This design was run with a modified .lib file in place of the original IHP SG13G2 PDK's. Gate delays, capacitances and power were changed (see the excerpt below), so these are not the results of the original IHP SG13G2. The PDK's .lef, .gds and wire RC files are unchanged.

--- config.mk ---
export PLATFORM = ihp-sg13g2
export DESIGN_NAME = alu_sequencer_flat
export DESIGN_NICKNAME = d
export VERILOG_FILES = /design/src/rtl/alu_sequencer_if.sv /design/src/rtl/alu_sequencer.sv /design/src/flat_wrapper.sv
export SDC_FILE = /design/constraint.sdc
export NUM_CORES = 1
export LEC_CHECK = 0
export BUFFER_PORTS_ARGS = -buffer_cell sg13g2_buf_4
export CORE_AREA = 17 17 80 83
export DETAILED_ROUTE_END_ITERATION = 7
export DIE_AREA = 0 0 97 100
export GPL_TIMING_DRIVEN = 0
export LIB_FILES = /design/modified/sg13g2_stdcell_typ_1p20V_25C.lib
export PLACE_DENSITY_LB_ADDON = 0.2
export SLEW_MARGIN = 20
export SYNTH_ARGS = -nofsm -noshare
export SYNTH_HDL_FRONTEND = slang
export SYNTH_SLANG_ARGS = --single-unit
--- constraint.sdc ---
create_clock -name clk -period 1.6 [get_ports clk]
set_clock_uncertainty 0.2 [all_clocks]
set_input_delay 0.32 -clock clk [delete_from_list [all_inputs] [get_ports clk]]
set_output_delay 0.32 -clock clk [all_outputs]
set_load 0.1 [all_outputs]
--- src/rtl/alu_sequencer_if.sv ---
// Handshake and datapath bundle between the instruction sequencer, the
// relay ALU and alu_sequencer; the sequencer side is 'slave'.
interface alu_sequencer_if #(
  parameter int WIDTH = 8
);
  logic             start;
  logic [2:0]       func;
  logic             dest;
  logic             cmp;
  logic [WIDTH-1:0] result_in;
  logic             carry_in;
  logic             zero_in;

  logic [2:0]       alu_func;
  logic             load_a;
  logic             load_d;
  logic             busy;
  logic             done;
  logic             err;
  logic             flag_z;
  logic             flag_c;
  logic             flag_s;

  modport master (
    output start, func, dest, cmp, result_in, carry_in, zero_in,
    input  alu_func, load_a, load_d, busy, done, err, flag_z, flag_c, flag_s
  );

  modport slave (
    input  start, func, dest, cmp, result_in, carry_in, zero_in,
    output alu_func, load_a, load_d, busy, done, err, flag_z, flag_c, flag_s
  );
endinterface

--- src/rtl/alu_sequencer.sv ---
// Multi-cycle relay-ALU controller: DRIVE -> SETTLE -> LATCH -> DONE.
// Optional feature: define ALU_SEQ_CMP_EN for compare-only (no writeback) operations.
module alu_sequencer #(
  parameter int WIDTH         = 8,
  parameter int SETTLE_CYCLES = 8
) (
  input logic            clk,
  input logic            reset_n,
  alu_sequencer_if.slave bus
);

  localparam int SETTLE_EFF = (SETTLE_CYCLES < 1) ? 1 : SETTLE_CYCLES;
  localparam int CNT_W      = (SETTLE_CYCLES < 1) ? 1 : $clog2(SETTLE_CYCLES + 1);
  localparam logic [CNT_W-1:0] CNT_INIT = CNT_W'(SETTLE_EFF - 1);

  localparam logic [2:0] ST_IDLE   = 3'd0;
  localparam logic [2:0] ST_DRIVE  = 3'd1;
  localparam logic [2:0] ST_SETTLE = 3'd2;
  localparam logic [2:0] ST_LATCH  = 3'd3;
  localparam logic [2:0] ST_DONE   = 3'd4;

  localparam logic [2:0] F_ADD = 3'd0;
  localparam logic [2:0] F_INC = 3'd1;
  localparam logic [2:0] F_SHL = 3'd6;

  // Only the arithmetic-style functions produce a meaningful relay carry.
  function automatic logic keeps_carry(input logic [2:0] f);
    return (f == F_ADD) || (f == F_INC) || (f == F_SHL);
  endfunction

  logic [2:0]       r_state;
  logic [CNT_W-1:0] r_cnt;
  logic             r_dest;
  logic [2:0]       r_alu_func;
  logic             r_load_a;
  logic             r_load_d;
  logic             r_busy;
  logic             r_done;
  logic             r_err;
  logic             r_flag_z;
  logic             r_flag_c;
  logic             r_flag_s;

  logic [2:0]       w_state_nxt;
  logic [CNT_W-1:0] w_cnt_nxt;
  logic             w_accept;
  logic             w_wb_en;

  always_comb begin
    w_accept    = ((r_state == ST_IDLE) || (r_state == ST_DONE)) && bus.start;
    w_state_nxt = r_state;
    w_cnt_nxt   = r_cnt;
    case (r_state)
      ST_IDLE:   if (bus.start) w_state_nxt = ST_DRIVE;
      ST_DRIVE: begin
        w_state_nxt = ST_SETTLE;
        w_cnt_nxt   = CNT_INIT;
      end
      ST_SETTLE: begin
        if (r_cnt == '0) w_state_nxt = ST_LATCH;
        else             w_cnt_nxt   = r_cnt - 1'b1;
      end
      ST_LATCH:  w_state_nxt = ST_DONE;
      ST_DONE:   w_state_nxt = bus.start ? ST_DRIVE : ST_IDLE;
      default:   w_state_nxt = ST_IDLE;
    endcase
  end

`ifdef ALU_SEQ_CMP_EN
  logic r_cmp;

  always_ff @(posedge clk or negedge reset_n) begin
    if (!reset_n)      r_cmp <= 1'b0;
    else if (w_accept) r_cmp <= bus.cmp;
  end

  assign w_wb_en = ~r_cmp;
`else
  assign w_wb_en = 1'b1;
`endif

  // Every output is decoded from the next state so all of them leave a flop.
  always_ff @(posedge clk or negedge reset_n) begin
    if (!reset_n) begin
      r_state    <= ST_IDLE;
      r_cnt      <= '0;
      r_dest     <= 1'b0;
      r_alu_func <= 3'd0;
      r_load_a   <= 1'b0;
      r_load_d   <= 1'b0;
      r_busy     <= 1'b0;
      r_done     <= 1'b0;
      r_err      <= 1'b0;
      r_flag_z   <= 1'b0;
      r_flag_c   <= 1'b0;
      r_flag_s   <= 1'b0;
    end else begin
      r_state  <= w_state_nxt;
      r_cnt    <= w_cnt_nxt;
      r_busy   <= (w_state_nxt == ST_DRIVE) || (w_state_nxt == ST_SETTLE) ||
                  (w_state_nxt == ST_LATCH);
      r_done   <= (w_state_nxt == ST_DONE);
      r_err    <= r_busy && bus.start;
      r_load_a <= (w_state_nxt == ST_LATCH) && (r_state == ST_SETTLE) && w_wb_en && !r_dest;
      r_load_d <= (w_state_nxt == ST_LATCH) && (r_state == ST_SETTLE) && w_wb_en &&  r_dest;

      if (w_accept) begin
        r_dest     <= bus.dest;
        r_alu_func <= bus.func;
      end else if ((w_state_nxt == ST_IDLE) || (w_state_nxt == ST_DONE)) begin
        r_alu_func <= 3'd0;
      end

      // The relay chain has resolved by the end of LATCH; flags hold until the next one.
      if (r_state == ST_LATCH) begin
        r_flag_z <= bus.zero_in;
        r_flag_s <= bus.result_in[WIDTH-1];
        r_flag_c <= keeps_carry(r_alu_func) ? bus.carry_in : 1'b0;
      end
    end
  end

  assign bus.alu_func = r_alu_func;
  assign bus.load_a   = r_load_a;
  assign bus.load_d   = r_load_d;
  assign bus.busy     = r_busy;
  assign bus.done     = r_done;
  assign bus.err      = r_err;
  assign bus.flag_z   = r_flag_z;
  assign bus.flag_c   = r_flag_c;
  assign bus.flag_s   = r_flag_s;

endmodule

--- src/flat_wrapper.sv ---
// flat-port wrapper written by rule: the top's interface ports become plain ports
module alu_sequencer_flat 
#(
  parameter int WIDTH         = 8,
  parameter int SETTLE_CYCLES = 8
)
  (clk, reset_n, bus_start, bus_func, bus_dest, bus_cmp, bus_result_in, bus_carry_in, bus_zero_in, bus_alu_func, bus_load_a, bus_load_d, bus_busy, bus_done, bus_err, bus_flag_z, bus_flag_c, bus_flag_s);
  alu_sequencer_if #(.WIDTH(WIDTH)) bus_i ();
  input logic clk;
  input logic reset_n;
  input wire logic [$bits(bus_i.start)-1:0] bus_start;
  input wire logic [$bits(bus_i.func)-1:0] bus_func;
  input wire logic [$bits(bus_i.dest)-1:0] bus_dest;
  input wire logic [$bits(bus_i.cmp)-1:0] bus_cmp;
  input wire logic [$bits(bus_i.result_in)-1:0] bus_result_in;
  input wire logic [$bits(bus_i.carry_in)-1:0] bus_carry_in;
  input wire logic [$bits(bus_i.zero_in)-1:0] bus_zero_in;
  output wire logic [$bits(bus_i.alu_func)-1:0] bus_alu_func;
  output wire logic [$bits(bus_i.load_a)-1:0] bus_load_a;
  output wire logic [$bits(bus_i.load_d)-1:0] bus_load_d;
  output wire logic [$bits(bus_i.busy)-1:0] bus_busy;
  output wire logic [$bits(bus_i.done)-1:0] bus_done;
  output wire logic [$bits(bus_i.err)-1:0] bus_err;
  output wire logic [$bits(bus_i.flag_z)-1:0] bus_flag_z;
  output wire logic [$bits(bus_i.flag_c)-1:0] bus_flag_c;
  output wire logic [$bits(bus_i.flag_s)-1:0] bus_flag_s;
  assign bus_i.start = bus_start;
  assign bus_i.func = bus_func;
  assign bus_i.dest = bus_dest;
  assign bus_i.cmp = bus_cmp;
  assign bus_i.result_in = bus_result_in;
  assign bus_i.carry_in = bus_carry_in;
  assign bus_i.zero_in = bus_zero_in;
  assign bus_alu_func = bus_i.alu_func;
  assign bus_load_a = bus_i.load_a;
  assign bus_load_d = bus_i.load_d;
  assign bus_busy = bus_i.busy;
  assign bus_done = bus_i.done;
  assign bus_err = bus_i.err;
  assign bus_flag_z = bus_i.flag_z;
  assign bus_flag_c = bus_i.flag_c;
  assign bus_flag_s = bus_i.flag_s;
  alu_sequencer #(.WIDTH(WIDTH), .SETTLE_CYCLES(SETTLE_CYCLES)) u_core (.clk(clk), .reset_n(reset_n), .bus(bus_i));
endmodule
--- ihp-sg13g2_excerpts/config.mk ---
# Some lines of ihp-sg13g2/config.mk
# The design's config.mk overrides what is set with ?=.
export DONT_USE_CELLS += \
sg13g2_lgcp_1 \
sg13g2_sighold \
sg13g2_slgcp_1 \
sg13g2_dfrbp_2
export MIN_ROUTING_LAYER    ?= Metal2
export MAX_ROUTING_LAYER    ?= Metal5
--- ihp-sg13g2_excerpts/tech.lef ---
# Some lines of ihp-sg13g2/lef/sg13g2_tech.lef
LAYER Metal1
  TYPE ROUTING ;
  DIRECTION HORIZONTAL ;
  PITCH 0.42 ;
  WIDTH 0.16 ;
END Metal1
LAYER Metal2
  TYPE ROUTING ;
  DIRECTION VERTICAL ;
  PITCH 0.48 ;
  WIDTH 0.20 ;
END Metal2
LAYER Metal3
  TYPE ROUTING ;
  DIRECTION HORIZONTAL ;
  PITCH 0.42 ;
  WIDTH 0.20 ;
END Metal3
LAYER Metal4
  TYPE ROUTING ;
  DIRECTION VERTICAL ;
  PITCH 0.48 ;
  WIDTH 0.20 ;
END Metal4
LAYER Metal5
  TYPE ROUTING ;
  DIRECTION HORIZONTAL ;
  PITCH 0.42 ;
  WIDTH 0.20 ;
END Metal5
# Some lines of ihp-sg13g2/lef/sg13g2_stdcell.lef
SITE CoreSite
  CLASS CORE ;
  SIZE 0.48 BY 3.78 ;
END CoreSite
--- ihp-sg13g2_excerpts/setRC.tcl ---
# Some lines of ihp-sg13g2/setRC.tcl
# Resistance in kohm and capacitance in pF, per um of wire. Final timing uses extracted values instead.
set_layer_rc -layer Metal2 -resistance 2.53519E-03 -capacitance 1.69121E-04
set_layer_rc -layer Metal3 -resistance 1.54329E-03 -capacitance 1.82832E-04
set_layer_rc -layer Metal4 -resistance 6.31424E-04 -capacitance 1.66454E-04
set_layer_rc -layer Metal5 -resistance 6.84051E-04 -capacitance 8.57431E-05
set_wire_rc -signal -resistance 2.07259E-03 -capacitance 1.73072E-04
set_wire_rc -clock -resistance 2.48603E-03 -capacitance 1.44812E-04
--- ihp-sg13g2_excerpts/modified/cells.lib ---
/* modified .lib (not the original values) */
/* Excerpt of the modified library that the flow read. Cells: for some kinds of gate, the type with
   the most total area after synthesis of run 1. It also covers part of the worst setup path after
   layout of run 1. Delay tables are given for some arcs of that path, cut to the rows and columns
   near its slews and loads. Where several tables fit an arc's edges, the slowest sets its delay;
   tables that set no delay on this path are left out. Further tables are examples, with their first
   few index points only. Everything else is left out. */
/* /design/modified/sg13g2_stdcell_typ_1p20V_25C.lib (modified) */
library (sg13g2_stdcell_typ_1p20V_25C) {
  delay_model : table_lookup;
  capacitive_load_unit (1,pf);
  leakage_power_unit : "1pW";
  time_unit : "1ns";
  voltage_unit : "1V";
  nom_voltage : 1.2;
  power_lut_template (POWER_7x7ds1) {
    variable_1 : input_transition_time;
    variable_2 : total_output_net_capacitance;
  }
  lu_table_template (TIMING_DELAY_7x7ds1) {
    variable_1 : input_net_transition;
    variable_2 : total_output_net_capacitance;
  }
  power_lut_template (passive_POWER_7x1ds1) {
    variable_1 : input_transition_time;
  }
  cell (sg13g2_a21oi_1) {
    area : 9.072;
    cell_leakage_power : 114.477;
    pin (Y) {
      direction : "output";
      function : "!((A1*A2)+B1)";
      timing () {
        related_pin : "A1";
        timing_sense : negative_unate;
        timing_type : combinational;
        cell_rise (TIMING_DELAY_7x7ds1) {
          index_1 ("0.0186, 0.0966, 0.174");
          index_2 ("0.001, 0.0234, 0.039");
          values ( \
            "0.0497248, 0.189425, 0.28486", \
            "0.0770067, 0.223832, 0.319716", \
            "0.0919408, 0.252759, 0.349864" \
          );
        }
      }
    }
    pin (A1) {
      direction : "input";
      capacitance : 0.00310434;
      rise_capacitance : 0.0030755;
      fall_capacitance : 0.00313318;
    }
    pin (A2) {
      direction : "input";
      capacitance : 0.00314097;
      rise_capacitance : 0.00318869;
      fall_capacitance : 0.00309325;
    }
    pin (B1) {
      direction : "input";
      capacitance : 0.00296464;
      rise_capacitance : 0.00303726;
      fall_capacitance : 0.00289202;
    }
  }
  cell (sg13g2_and2_1) {
    area : 9.072;
    cell_leakage_power : 211.919;
    pin (X) {
      direction : "output";
      function : "(A*B)";
      timing () {
        related_pin : "B";
        timing_sense : positive_unate;
        timing_type : combinational;
        cell_fall (TIMING_DELAY_7x7ds1) {
          index_1 ("0.0186, 0.0966, 0.174");
          index_2 ("0.001, 0.0234");
          values ( \
            "0.100769, 0.193463", \
            "0.15968, 0.254228", \
            "0.198214, 0.294972" \
          );
        }
      }
    }
    pin (A) {
      direction : "input";
      capacitance : 0.0022883;
      rise_capacitance : 0.00228993;
      fall_capacitance : 0.00228667;
    }
    pin (B) {
      direction : "input";
      capacitance : 0.00228251;
      rise_capacitance : 0.00233055;
      fall_capacitance : 0.00223447;
    }
  }
  cell (sg13g2_buf_8) {
    area : 23.5872;
    cell_leakage_power : 678.836;
    pin (X) {
      direction : "output";
      function : "A";
      timing () {
        related_pin : "A";
        timing_sense : positive_unate;
        timing_type : combinational;
        cell_rise (TIMING_DELAY_7x7ds1) {
          index_1 ("0.0186, 0.0966");
          index_2 ("0.001, 0.1872, 0.312");
          values ( \
            "0.0497247, 0.114553, 0.153594", \
            "0.0833739, 0.149249, 0.188158" \
          );
        }
      }
    }
    pin (A) {
      direction : "input";
      capacitance : 0.0101076;
      rise_capacitance : 0.0102764;
      fall_capacitance : 0.00993881;
    }
  }
  cell (sg13g2_dfrbpq_1) {
    area : 48.9888;
    cell_leakage_power : 484.99;
    pin (Q) {
      direction : "output";
      function : "IQ";
      timing () {
        related_pin : "CLK";
        timing_sense : non_unate;
        timing_type : rising_edge;
        cell_fall (TIMING_DELAY_7x7ds1) {
          index_1 ("0.0186, 0.0966");
          index_2 ("0.001, 0.0234");
          values ( \
            "0.214456, 0.290674", \
            "0.266733, 0.343126" \
          );
        }
      }
    }
    pin (CLK) {
      direction : "input";
      capacitance : 0.00357289;
      rise_capacitance : 0.00383046;
      fall_capacitance : 0.00327238;
      internal_power () {
        rise_power (passive_POWER_7x1ds1) {
          index_1 ("0.0186, 0.0966");
          values ( \
            "0.00983165, 0.00948784" \
          );
        }
      }
    }
    pin (D) {
      direction : "input";
      capacitance : 0.00183131;
      rise_capacitance : 0.00181829;
      fall_capacitance : 0.00184434;
    }
    pin (RESET_B) {
      direction : "input";
      capacitance : 0.00656179;
      rise_capacitance : 0.0065746;
      fall_capacitance : 0.00655111;
    }
    ff (IQ,IQN) {
      clear : "RESET_B'";
      clocked_on : "CLK";
      next_state : "D";
    }
  }
  cell (sg13g2_inv_1) {
    area : 5.4432;
    cell_leakage_power : 79.384;
    pin (Y) {
      direction : "output";
      function : "!(A)";
      timing () {
        related_pin : "A";
        timing_sense : negative_unate;
        timing_type : combinational;
        cell_rise (TIMING_DELAY_7x7ds1) {
          index_1 ("0.0186, 0.0966");
          index_2 ("0.001, 0.0234, 0.039");
          values ( \
            "0.0191252, 0.0789541, 0.119167", \
            "0.0370451, 0.118462, 0.160278" \
          );
        }
      }
    }
    pin (A) {
      direction : "input";
      capacitance : 0.0028101;
      rise_capacitance : 0.00286082;
      fall_capacitance : 0.0027594;
    }
  }
  cell (sg13g2_mux2_1) {
    area : 18.144;
    cell_leakage_power : 256.193;
    pin (X) {
      direction : "output";
      function : "(!S*A0)+(S*A1)";
      timing () {
        related_pin : "A0";
        timing_sense : positive_unate;
        timing_type : combinational;
        cell_rise (TIMING_DELAY_7x7ds1) {
          index_1 ("0.0186, 0.0966");
          index_2 ("0.001, 0.0234");
          values ( \
            "0.0692086, 0.131073", \
            "0.100319, 0.162475" \
          );
        }
      }
    }
    pin (A0) {
      direction : "input";
      capacitance : 0.00311422;
      rise_capacitance : 0.00316177;
      fall_capacitance : 0.00306665;
    }
    pin (A1) {
      direction : "input";
      capacitance : 0.00323076;
      rise_capacitance : 0.00327813;
      fall_capacitance : 0.0031834;
    }
    pin (S) {
      direction : "input";
      capacitance : 0.00565635;
      rise_capacitance : 0.00570818;
      fall_capacitance : 0.00560451;
    }
  }
  cell (sg13g2_nand2_1) {
    area : 7.2576;
    cell_leakage_power : 90.9951;
    pin (Y) {
      direction : "output";
      function : "!(A*B)";
      timing () {
        related_pin : "A";
        timing_sense : negative_unate;
        timing_type : combinational;
        cell_rise (TIMING_DELAY_7x7ds1) {
          index_1 ("0.0186, 0.0966, 0.174");
          index_2 ("0.001, 0.0234");
          values ( \
            "0.020219, 0.0773057", \
            "0.038898, 0.115267", \
            "0.0482196, 0.145344" \
          );
        }
      }
    }
    pin (A) {
      direction : "input";
      capacitance : 0.00300137;
      rise_capacitance : 0.00304475;
      fall_capacitance : 0.00295799;
    }
    pin (B) {
      direction : "input";
      capacitance : 0.00309724;
      rise_capacitance : 0.00321987;
      fall_capacitance : 0.00297461;
    }
  }
  cell (sg13g2_nor2_1) {
    area : 7.2576;
    cell_leakage_power : 90.3866;
    pin (Y) {
      direction : "output";
      function : "!(A+B)";
      internal_power () {
        related_pin : "B";
        rise_power (POWER_7x7ds1) {
          index_1 ("0.0186, 0.0966");
          index_2 ("0.001, 0.0234, 0.039");
          values ( \
            "0.00201821, 0.00239569, 0.00239796", \
            "0.00194284, 0.00216684, 0.00219893" \
          );
        }
      }
    }
    pin (A) {
      direction : "input";
      capacitance : 0.00276702;
      rise_capacitance : 0.00274108;
      fall_capacitance : 0.00279295;
    }
    pin (B) {
      direction : "input";
      capacitance : 0.00265634;
      rise_capacitance : 0.00272342;
      fall_capacitance : 0.00258926;
    }
  }
  cell (sg13g2_nor2_2) {
    area : 10.8864;
    pin (Y) {
      direction : "output";
      function : "!(A+B)";
      timing () {
        related_pin : "B";
        timing_sense : negative_unate;
        timing_type : combinational;
        cell_rise (TIMING_DELAY_7x7ds1) {
          index_1 ("0.0186, 0.0966, 0.174");
          index_2 ("0.001, 0.0234");
          values ( \
            "0.0447277, 0.143017", \
            "0.0742823, 0.191868", \
            "0.0894902, 0.232723" \
          );
        }
      }
    }
    pin (A) {
      direction : "input";
      capacitance : 0.00528102;
      rise_capacitance : 0.00523942;
      fall_capacitance : 0.00532263;
    }
    pin (B) {
      direction : "input";
      capacitance : 0.00509993;
      rise_capacitance : 0.00523352;
      fall_capacitance : 0.00496633;
    }
  }
  cell (sg13g2_o21ai_1) {
    area : 9.072;
    cell_leakage_power : 112.71;
    pin (Y) {
      direction : "output";
      function : "!((A1+A2)*B1)";
      timing () {
        related_pin : "B1";
        timing_sense : negative_unate;
        timing_type : combinational;
        when : "(!A1 * A2)";
        cell_fall (TIMING_DELAY_7x7ds1) {
          index_1 ("0.0966, 0.174");
          index_2 ("0.001, 0.0234, 0.039");
          values ( \
            "0.0857022, 0.275391, 0.384327", \
            "0.104135, 0.331759, 0.448084" \
          );
        }
      }
      internal_power () {
        related_pin : "B1";
        rise_power (POWER_7x7ds1) {
          index_1 ("0.0186, 0.0966");
          index_2 ("0.001, 0.0234");
          values ( \
            "0.00267552, 0.00348686", \
            "0.00243322, 0.00311398" \
          );
        }
      }
    }
    pin (A1) {
      direction : "input";
      capacitance : 0.00310183;
      rise_capacitance : 0.00318705;
      fall_capacitance : 0.00301661;
    }
    pin (A2) {
      direction : "input";
      capacitance : 0.00307335;
      rise_capacitance : 0.00324534;
      fall_capacitance : 0.00290137;
    }
    pin (B1) {
      direction : "input";
      capacitance : 0.00295286;
      rise_capacitance : 0.00303565;
      fall_capacitance : 0.00287007;
    }
  }
  cell (sg13g2_or2_1) {
    area : 9.072;
    cell_leakage_power : 99.9586;
    pin (X) {
      direction : "output";
      function : "(A+B)";
      timing () {
        related_pin : "A";
        timing_sense : positive_unate;
        timing_type : combinational;
        cell_rise (TIMING_DELAY_7x7ds1) {
          index_1 ("0.0186, 0.0966");
          index_2 ("0.001, 0.0234, 0.039");
          values ( \
            "0.06764, 0.146809, 0.198929", \
            "0.112236, 0.192034, 0.244217" \
          );
        }
      }
    }
    pin (A) {
      direction : "input";
      capacitance : 0.00330813;
      rise_capacitance : 0.00329546;
      fall_capacitance : 0.00332077;
    }
    pin (B) {
      direction : "input";
      capacitance : 0.00307814;
      rise_capacitance : 0.00314761;
      fall_capacitance : 0.00300866;
    }
  }
  cell (sg13g2_xnor2_1) {
    area : 14.5152;
    cell_leakage_power : 323.313;
    pin (Y) {
      direction : "output";
      function : "!(A^B)";
      timing () {
        related_pin : "A";
        timing_sense : positive_unate;
        timing_type : combinational;
        when : "B";
        cell_fall (TIMING_DELAY_7x7ds1) {
          index_1 ("0.0186, 0.0966");
          index_2 ("0.001, 0.0234");
          values ( \
            "0.119604, 0.282156", \
            "0.179313, 0.342206" \
          );
        }
      }
    }
    pin (A) {
      direction : "input";
      capacitance : 0.00505961;
      rise_capacitance : 0.00508948;
      fall_capacitance : 0.00502974;
    }
    pin (B) {
      direction : "input";
      capacitance : 0.00457948;
      rise_capacitance : 0.00459865;
      fall_capacitance : 0.00456031;
    }
  }
}
# results with the modified .lib
### Word level (Yosys, flattened, before mapping)

Index checks and enable logic that the tools add are counted.
W data, S select, Z words.

| storage, ports and cells | value |
|---|---|
| register bits after elaboration | 19 |
| output and inout bits | 11 |

| operators by class | value |
|---|---|
| $add $sub $neg | 1 |
| equality and inequality tests | 11 |
| multiplexer cells | 9 |
| reductions and logical operators | 19 |

Operator list:

| kind | number |
|---|---|
| $pmux W3 S5 | 1 |
| $eq A3 B2 Y1 const B | 4 |
| $mux W3 | 4 |
| $eq A3 B1 Y1 const B | 3 |
| $eq A3 B3 Y1 const B | 3 |
| $logic_not A3 Y1 | 3 |
| $pmux W4 S2 | 1 |
| $logic_or A1 B1 Y1 | 6 |
| $logic_and A1 B1 Y1 | 5 |
| $logic_not A4 Y1 | 1 |
| $mux W4 | 1 |
| $reduce_bool A2 Y1 | 2 |
| $sub A4 B1 Y4 const B | 1 |
| $mux W1 | 2 |
| $ne A2 B2 Y1 const B | 1 |
| $reduce_and A2 Y1 | 1 |
| $logic_not A1 Y1 | 1 |

### Longest topological paths before layout

Gate-level depths: netlist of run 1.

| depth | value |
|---|---|
| word-level depth | 7 |
| mapped depth | 5 |
| gate-level depth less buffers | 4 |

### Worst setup path before layout of run 1

No wires, ideal clock.

| timing | value |
|---|---|
| kind | register to register |
| start point | reg u_core.bus.done (netlist name) |
| end point | reg u_core.r_cnt[3] |
| arrival time | 1.244 ns |
| setup slack | -0.013 ns |
| cell stages (with the launch flop) | 4 |
| path buffers | 0 |
| path through | dfrbpq_1 nor2_2 o21ai_1 and2_1 |

RTL lines:

| what | RTL line | source |
|---|---|---|
| to (signal assigned) | alu_sequencer.sv:99 | `r_cnt <= w_cnt_nxt;` |
| to (decl) | alu_sequencer.sv:32 | `logic [CNT_W-1:0] r_cnt;` |

### Worst setup path in the final report of run 1

| timing | value |
|---|---|
| start point | reg u_core.r_state[0] |
| end point | reg u_core.r_cnt[3] |

| on the way | value |
|---|---|
| word-level cells in the longest chain between the ends | 3 |

RTL lines:

| what | RTL line | source |
|---|---|---|
| from (decl) | alu_sequencer.sv:31 | `logic [2:0] r_state;` |
| from (signal assigned) | alu_sequencer.sv:98 | `r_state <= w_state_nxt;` |
| $eq A3 B2 Y1 / $eq A3 B1 Y1 (equally long branches) | alu_sequencer.sv:53 | `case (r_state)` |
| $ne A2 B2 Y1 (no source line) / $reduce_bool A2 Y1 (equally long branches) | - |  |
| $reduce_and A2 Y1 (no source line) | - |  |

Several ways; a longest one is shown, not always the timed one.
A chain may end at the register's enable or synchronous reset.

### Use of the excerpt's cells after synthesis of run 1

Instances and area:

| cell | number | area of all instances (um2) |
|---|---|---|
| dfrbpq_1 | 18 | 881.8 |
| o21ai_1 | 11 | 99.8 |
| nor2_1 | 9 | 65.3 |
| nand2_1 | 8 | 58.1 |
| mux2_1 | 3 | 54.4 |
| a21oi_1 | 5 | 45.4 |
| and2_1 | 3 | 27.2 |
| buf_8 | 1 | 23.6 |
| xnor2_1 | 1 | 14.5 |
| inv_1 | 2 | 10.9 |
| nor2_2 | 1 | 10.9 |
| or2_1 | 1 | 9.1 |
| other types (12) | 18 | 194.1 |
| all cells | 81 | 1495.1 |

### Worst setup path after layout of run 1, arc by arc

With extracted wires. A load is pins plus wire; the timer also models wire resistance, so a delay can differ from the table's value at that load.

| launch | value |
|---|---|
| kind | register to register |
| launch clock arrival | 0.1787 ns |

Arc by arc:

| cell | timing arc | edges | wire delay to the input (ns) | slew at the input (ns) | fanout | load capacitance (pF) | arc delay (ns) | arrival at the output (ns) |
|---|---|---|---|---|---|---|---|---|
| dfrbpq_1 | CLK to Q | rise to fall | 0.0000 | 0.0614 | 5 | 0.0201 | 0.3080 | 0.4867 |
| xnor2_1 | A to Y | fall to fall | 0.0001 | 0.0962 | 2 | 0.0093 | 0.2396 | 0.7264 |
| nor2_2 | B to Y | fall to rise | 0.0001 | 0.1336 | 5 | 0.0197 | 0.1896 | 0.9161 |
| o21ai_1 | B1 to Y | rise to fall | 0.0003 | 0.1636 | 1 | 0.0035 | 0.1261 | 1.0424 |
| and2_1 | B to X | fall to fall | 0.0000 | 0.0944 | 1 | 0.0024 | 0.1638 | 1.2063 |

| at the end point | value |
|---|---|
| arrival time | 1.2063 ns |
| required time | 1.4192 ns |
| setup slack | 0.2129 ns |

# results with the modified .lib
==> results of run 1 <==
metal layers:
| layer | GRT usage (%) | vias up | part of all wire (%) |
|---|---|---|---|
| Metal5 | 0 | - | 0.21 |
| Metal2 | 11.6 | 267 | 57 |
| Metal3 | 5.73 | 13 | 41 |
| Metal4 | 0 | 2 | 1.6 |
| Metal1 | - | 349 | - |
Yosys cell counts:
cell,count,area (um^2)
a21oi_1,5,45.4
o21ai_1,11,99.8
mux2_1,3,54.4
nand3_1,3,27.2
dfrbpq_1,18,882
and2_1,3,27.2
nand2b_2,1,14.5
inv_1,2,10.9
buf_1,1,7.26
a21o_1,1,12.7
buf_8,1,23.6
or2_1,1,9.07
nand2b_1,2,18.1
and3_1,1,12.7
nor2_2,1,10.9
nor4_1,1,10.9
nor2_1,9,65.3
nor3_2,1,16.3
nor2b_1,3,27.2
xnor2_1,1,14.5
nor2b_2,2,25.4
nand2_1,8,58.1
nor3_1,1,9.07
nand3b_1,1,12.7
power by group through the flow:
| stage | Clock (W) | Combinational [W] | Sequential (W) |
|---|---|---|---|
| floorplan | 0 | 0.000309 | 0.00114 |
| CTS | 0.000248 | 0.000869 | 0.000825 |
| detailed placement | 0 | 0.000866 | 0.000834 |
| global placement | 0 | 0.000839 | 0.000840 |
| global route | 0.000268 | 0.000925 | 0.000841 |
| finish | 0.000239 | 0.000861 | 0.000822 |
critical path, delay by kind of cell, from the launching register on:
family	cells	cell delay [ns]
DFF	1	0.31
xor gates and xnor gates	1	0.24
and+or+nand+nor	2	0.35
AOI/OAI and AO/OA	1	0.13
cells by family after synthesis:
kind of cell    count (synthesis)  synth area share [%]
buf+inv                         4                  2.79
simple gates                   38                  23.1
xor+xnor                        1                 0.971
mux                             3                  3.64
flops                          18                  59.0
compound gates                 17                  10.6
worst max path at each step:
stage                                                  start                            endpoint  cells past startpoint
after CTS                        u_core.r_state[0]$_DFF_PN0_         u_core.r_cnt[3]$_DFFE_PN0P_                      4
after floorplan           u_core.bus.alu_func[1]$_DFFE_PN0P_  u_core.bus.alu_func[1]$_DFFE_PN0P_                      3
after global placement           u_core.r_state[0]$_DFF_PN0_         u_core.r_cnt[3]$_DFFE_PN0P_                      4
final                            u_core.r_state[0]$_DFF_PN0_         u_core.r_cnt[3]$_DFFE_PN0P_                      4
after detailed placement         u_core.r_cnt[0]$_DFFE_PN0P_         u_core.bus.load_d$_DFF_PN0_                      3
after global routing             u_core.r_state[0]$_DFF_PN0_         u_core.r_cnt[3]$_DFFE_PN0P_                      4
final cells by class:
cell class	count	share of cell area, %
Sequential cell	18	46.6
Multi-Input combinational cell	59	30.2
Timing Repair Buffer	25	17.2
Clock buffer	8	3.74
Buffer	2	1.63
Inverter	2	0.575
through the flow:
| stage | hold WS [ns] | util (%) | worst slack [ns] |
|---|---|---|---|
| final | 0.117 | 50.2 | 0.213 |
| after global routing | 0.0989 | 50.2 | 0.0541 |
| after CTS | 0.111 | 50.2 | 0.202 |
| after detailed placement | 0.185 | 48.3 | 0.251 |
| after global placement | 0.178 | 47.4 | 0.244 |
| after floorplan | 0.150 | - | 0.0376 |
==> impl_metrics.ini, run 1 <==
[critical_path]
r2r-start = u_core.r_state[0]$_DFF_PN0_
worst_r2r_endpoint = u_core.r_cnt[3]$_DFFE_PN0P_
cp.required_ns = 1.42
slowest_stage = dfrbpq_1
path_class = flop to flop
worstRegToRegCells = 4
critical_path_arrival_ns = 1.21
crit_path_end_kind = flop
cp-start-kind = flop
critPathMaxFanout = 5
worstPathCellList = xnor2_1, nor2_2, o21ai_1, and2_1
rrSetupSlack_ns = 0.21
slowest_delay_ns = 0.31

[clock_network]
cts.sinks = 18
cts_max_path_buffers = 2
clkTransAtPathRegs_ns = 0.06
cts-root-buf = buf_2
cts_tree = done
cts-hold-fix-buffers = 0
postCtsResizedCells = 0
numCtsBuffers = 5
insertion_delay_ns = 0.18
cts_max_level = 2
postCtsSetupRepairBufs = 0

[drt]
route.detailed.drc = 0
antenna_left = 0
via_per_inst = 5.54
drtIter0Drc = 38
drt-metal2-wl_um = 1370
wl_metal4_um = 39
num_vias = 631
wl_um = 2400
wl_metal3_um = 981
routedWlPerCell_um = 21.0
firstDrtPassIters = 4

[power]
internal_power_w = 0.00120
combPwrFrac_pct = 44.8
p_per_area_nw_per_um2 = 1010
power_frac_seq_pct = 42.8
pwr-share-clk_pct = 12.4
ir_drop_uv = 5600
netSwitchingPower_w = 0.000720
p_leak_nw = 119
swShare_pct = 37.5
p_total_w = 0.00192

[timing]
min_period_ns = 1.39
hold_viol = 0
tightestPinTransition_ns = 0.264
tns_ns = 0
min_period_over_period_pct = 86.7
drv_fanout = 0
timing.fmax_mhz = 721
rsz0062_at_grt = false
slew_violations = 0
setup-violations-final = 0
slew_headroom_pct = 89.5

[global_routing]
grt_pass1_wl_um = 4090
overflow = 0
grt_usage_pct = 4.10
grt_pass1_vias = 648
antenna_found_initial = 0
grt_max_degree = 9

[synth]
synth_area_per_cell_um2 = 18.5
synthesis.nets = 99
yosys_register_bits = 18
seq_area_frac_synth_pct = 59.0
synth_area_um2 = 1500
synthCells = 81
ys_warn_count = 1
synth_cell_types = 24

[floorplan]
tapCellCount = 0
start_util_pct = 39.6
core-area_um2 = 3770
die_w_um = 97
num_rows = 16
ios = 29
die_area_um2 = 9700
die_h_um = 100

[placement]
hpwl_um = 1910
dp.cells = 106
postPlaceCellArea_um2 = 1820
place_congestion = 0.477
port_buffers = 20

[final_layout]
area_growth_pct = 26.7
seq_area_um2 = 884
final_area_um2 = 1890
instances_no_fill = 114
fin_nets = 131
fillers = 226
regMostFlops = u_core.r_cnt
final_common_cell = buf_4
layout-drive-gt1-share_pct = 29.8
largest_register_ffs = 4
insertedDiodeCount = 0
layout_common_cells = 20 x buf_4, 17 x dfrbpq_1, 11 x o21ai_1
multi_input_area_um2 = 572

[min_path]
whs_endpoint = u_core.r_dest$_DFFE_PN0P_
min-delay-start = bus_dest
hold_class = input port to flop
whs_path_depth = 2

[run_status]
status = completed

[flow_run]
maxCapViolations = 0
No activity file was read; power rests on OpenSTA's default activity.
==> run 2, diff against run 1 <==
- CORE_AREA: 17 17 80 83 -> 18 18 81 84
- DIE_AREA: 0 0 97 100 -> 0 0 99 102
- MAX_ROUTING_LAYER: not set -> Metal4
# results with the modified .lib
==> impl_metrics.ini, run 2 (synthesis gave the netlist of run 1 again) <==
[drt]
wl_um = 2520
firstDrtPassIters = 4
routedWlPerCell_um = 21.9
route.detailed.drc = 0
wl_metal4_um = 32
drtIter0Drc = 50
num_vias = 630
drt-metal2-wl_um = 1500
antenna_left = 0
via_per_inst = 5.48
wl_metal3_um = 984

[timing]
tns_ns = 0
setup-violations-final = 0
min_period_over_period_pct = 91.5
timing.fmax_mhz = 683
min_period_ns = 1.46
tightestPinTransition_ns = 0.252
hold_viol = 0
drv_fanout = 0
slew_headroom_pct = 90.0
slew_violations = 0

[placement]
hpwl_um = 1930
port_buffers = 20
place_congestion = 0.591
dp.cells = 107

[critical_path]
crit_buf_inv = 2
worstRegToRegCells = 6
slowest_stage = dfrbpq_2
critical_path_arrival_ns = 1.27
r2r-start = u_core.r_state[1]$_DFF_PN0_
path_class = flop to flop
cp-start-kind = flop
crit_family = simple AND/OR/NAND/NOR gates
cp-startpoint = u_core.r_state[1]$_DFF_PN0_
worst_r2r_endpoint = u_core.r_cnt[3]$_DFFE_PN0P_
rrSetupSlack_ns = 0.14
worstPathCellList = buf_8, buf_2, nor2b_2, nand2b_2, o21ai_1, and2_1
slowest_delay_ns = 0.30
crit_path_end_kind = flop
critPathMaxFanout = 8
cp.required_ns = 1.41

[min_path]
whs_path_depth = 2
whs_endpoint = u_core.r_dest$_DFFE_PN0P_
min-delay-start = bus_dest
hold_class = input port to flop

[floorplan]
die_w_um = 99
start_util_pct = 37.3
die_area_um2 = 10100
die_h_um = 102
tapCellCount = 0
core-area_um2 = 4010
num_rows = 17
ios = 29

[final_layout]
insertedDiodeCount = 0
area_growth_pct = 27.4
regMostFlops = u_core.r_cnt
layout-drive-gt1-share_pct = 31.3
final_common_cell = buf_4
layout_common_cells = 20 x buf_4, 16 x dfrbpq_1, 11 x o21ai_1
instances_no_fill = 115
fin_nets = 132
largest_register_ffs = 4

[flow_run]
maxCapViolations = 0

[clock_network]
numCtsBuffers = 5
insertion_delay_ns = 0.18
postCtsSetupRepairBufs = 0
clkTransAtPathRegs_ns = 0.07
cts_max_level = 2
cts_max_path_buffers = 2
cts-root-buf = buf_2
cts_tree = done
cts-hold-fix-buffers = 0
cts.sinks = 18

[power]
ir_drop_uv = 7440
p_per_area_nw_per_um2 = 1020
p_total_w = 0.00195
p_leak_nw = 133

[global_routing]
grt_usage_pct = 5.33
busiest_layer = Metal2
grt_max_degree = 9
grt_pass1_vias = 656
grt_pass1_wl_um = 4120
overflow = 0
antenna_found_initial = 0
metal4_usage_pct = 0
grt_util_metal3_pct = 5.50
use_metal2_pct = 10.4

[run_status]
status = completed
[run 2: cell types whose count changed in the layout (fill, tap and decap cells not counted)]
cell	before	now
dfrbpq_1	17	16
dfrbpq_2	1	2
buf_2	7	8
[run 2: timing repair]
| item | CTS | global route |
|---|---|---|
| hold endpoints to repair | 0 | 0 |
| endpoints found under the setup margin | 0 | 3 |
| gates resized for setup | 0 | 2 |
[run 2: report_power, final]
part | internal [W] | switching [W]
registers | 0.000739 | 0.0000905
clock network | 0.000125 | 0.000119
logic | 0.000345 | 0.000528
[run 2: cell type report]
class	count	area, um^2
buffer	2	30.8
clock buffer	8	70.8
fill	246	2100
inverter	2	10.9
multi-input combinational	59	572
sequential	18	885
timing repair buffer	26	336
[run 2: worst max-delay path by stage]
stage	to	slack, ns	depth (start not counted)
2_1_floorplan	u_core.bus.alu_func[1]$_DFFE_PN0P_	0.04	3
5_1_grt	u_core.r_cnt[2]$_DFFE_PN0P_	-0.008	4
3_5_place_dp	u_core.r_cnt[3]$_DFFE_PN0P_	0.08	6
3_3_place_gp	u_core.r_cnt[3]$_DFFE_PN0P_	0.24	4
4_1_cts	u_core.r_cnt[3]$_DFFE_PN0P_	0.04	6
6_report	u_core.r_cnt[3]$_DFFE_PN0P_	0.14	6
[run 2: routing by layer]
metal / vias up / part of all wire, %
Metal2: 271 / 60
Metal3: 6 / 39
Metal1: 353 / -
Metal5: - / 0
Metal4: 0 / 1.3
[run 2: through the flow]
stage / cell area (um^2) / hold WS (ns) / util [%] / setup WS (ns)
floorplan: 1500 / 0.150 / - / 0.0376
global placement: 1790 / 0.181 / 44.6 / 0.240
detailed placement: 1830 / 0.179 / 45.7 / 0.0778
CTS: 1900 / 0.106 / 47.4 / 0.0447
global route: 1910 / 0.0948 / 47.5 / -0.00814
finish: 1910 / 0.111 / 47.5 / 0.136
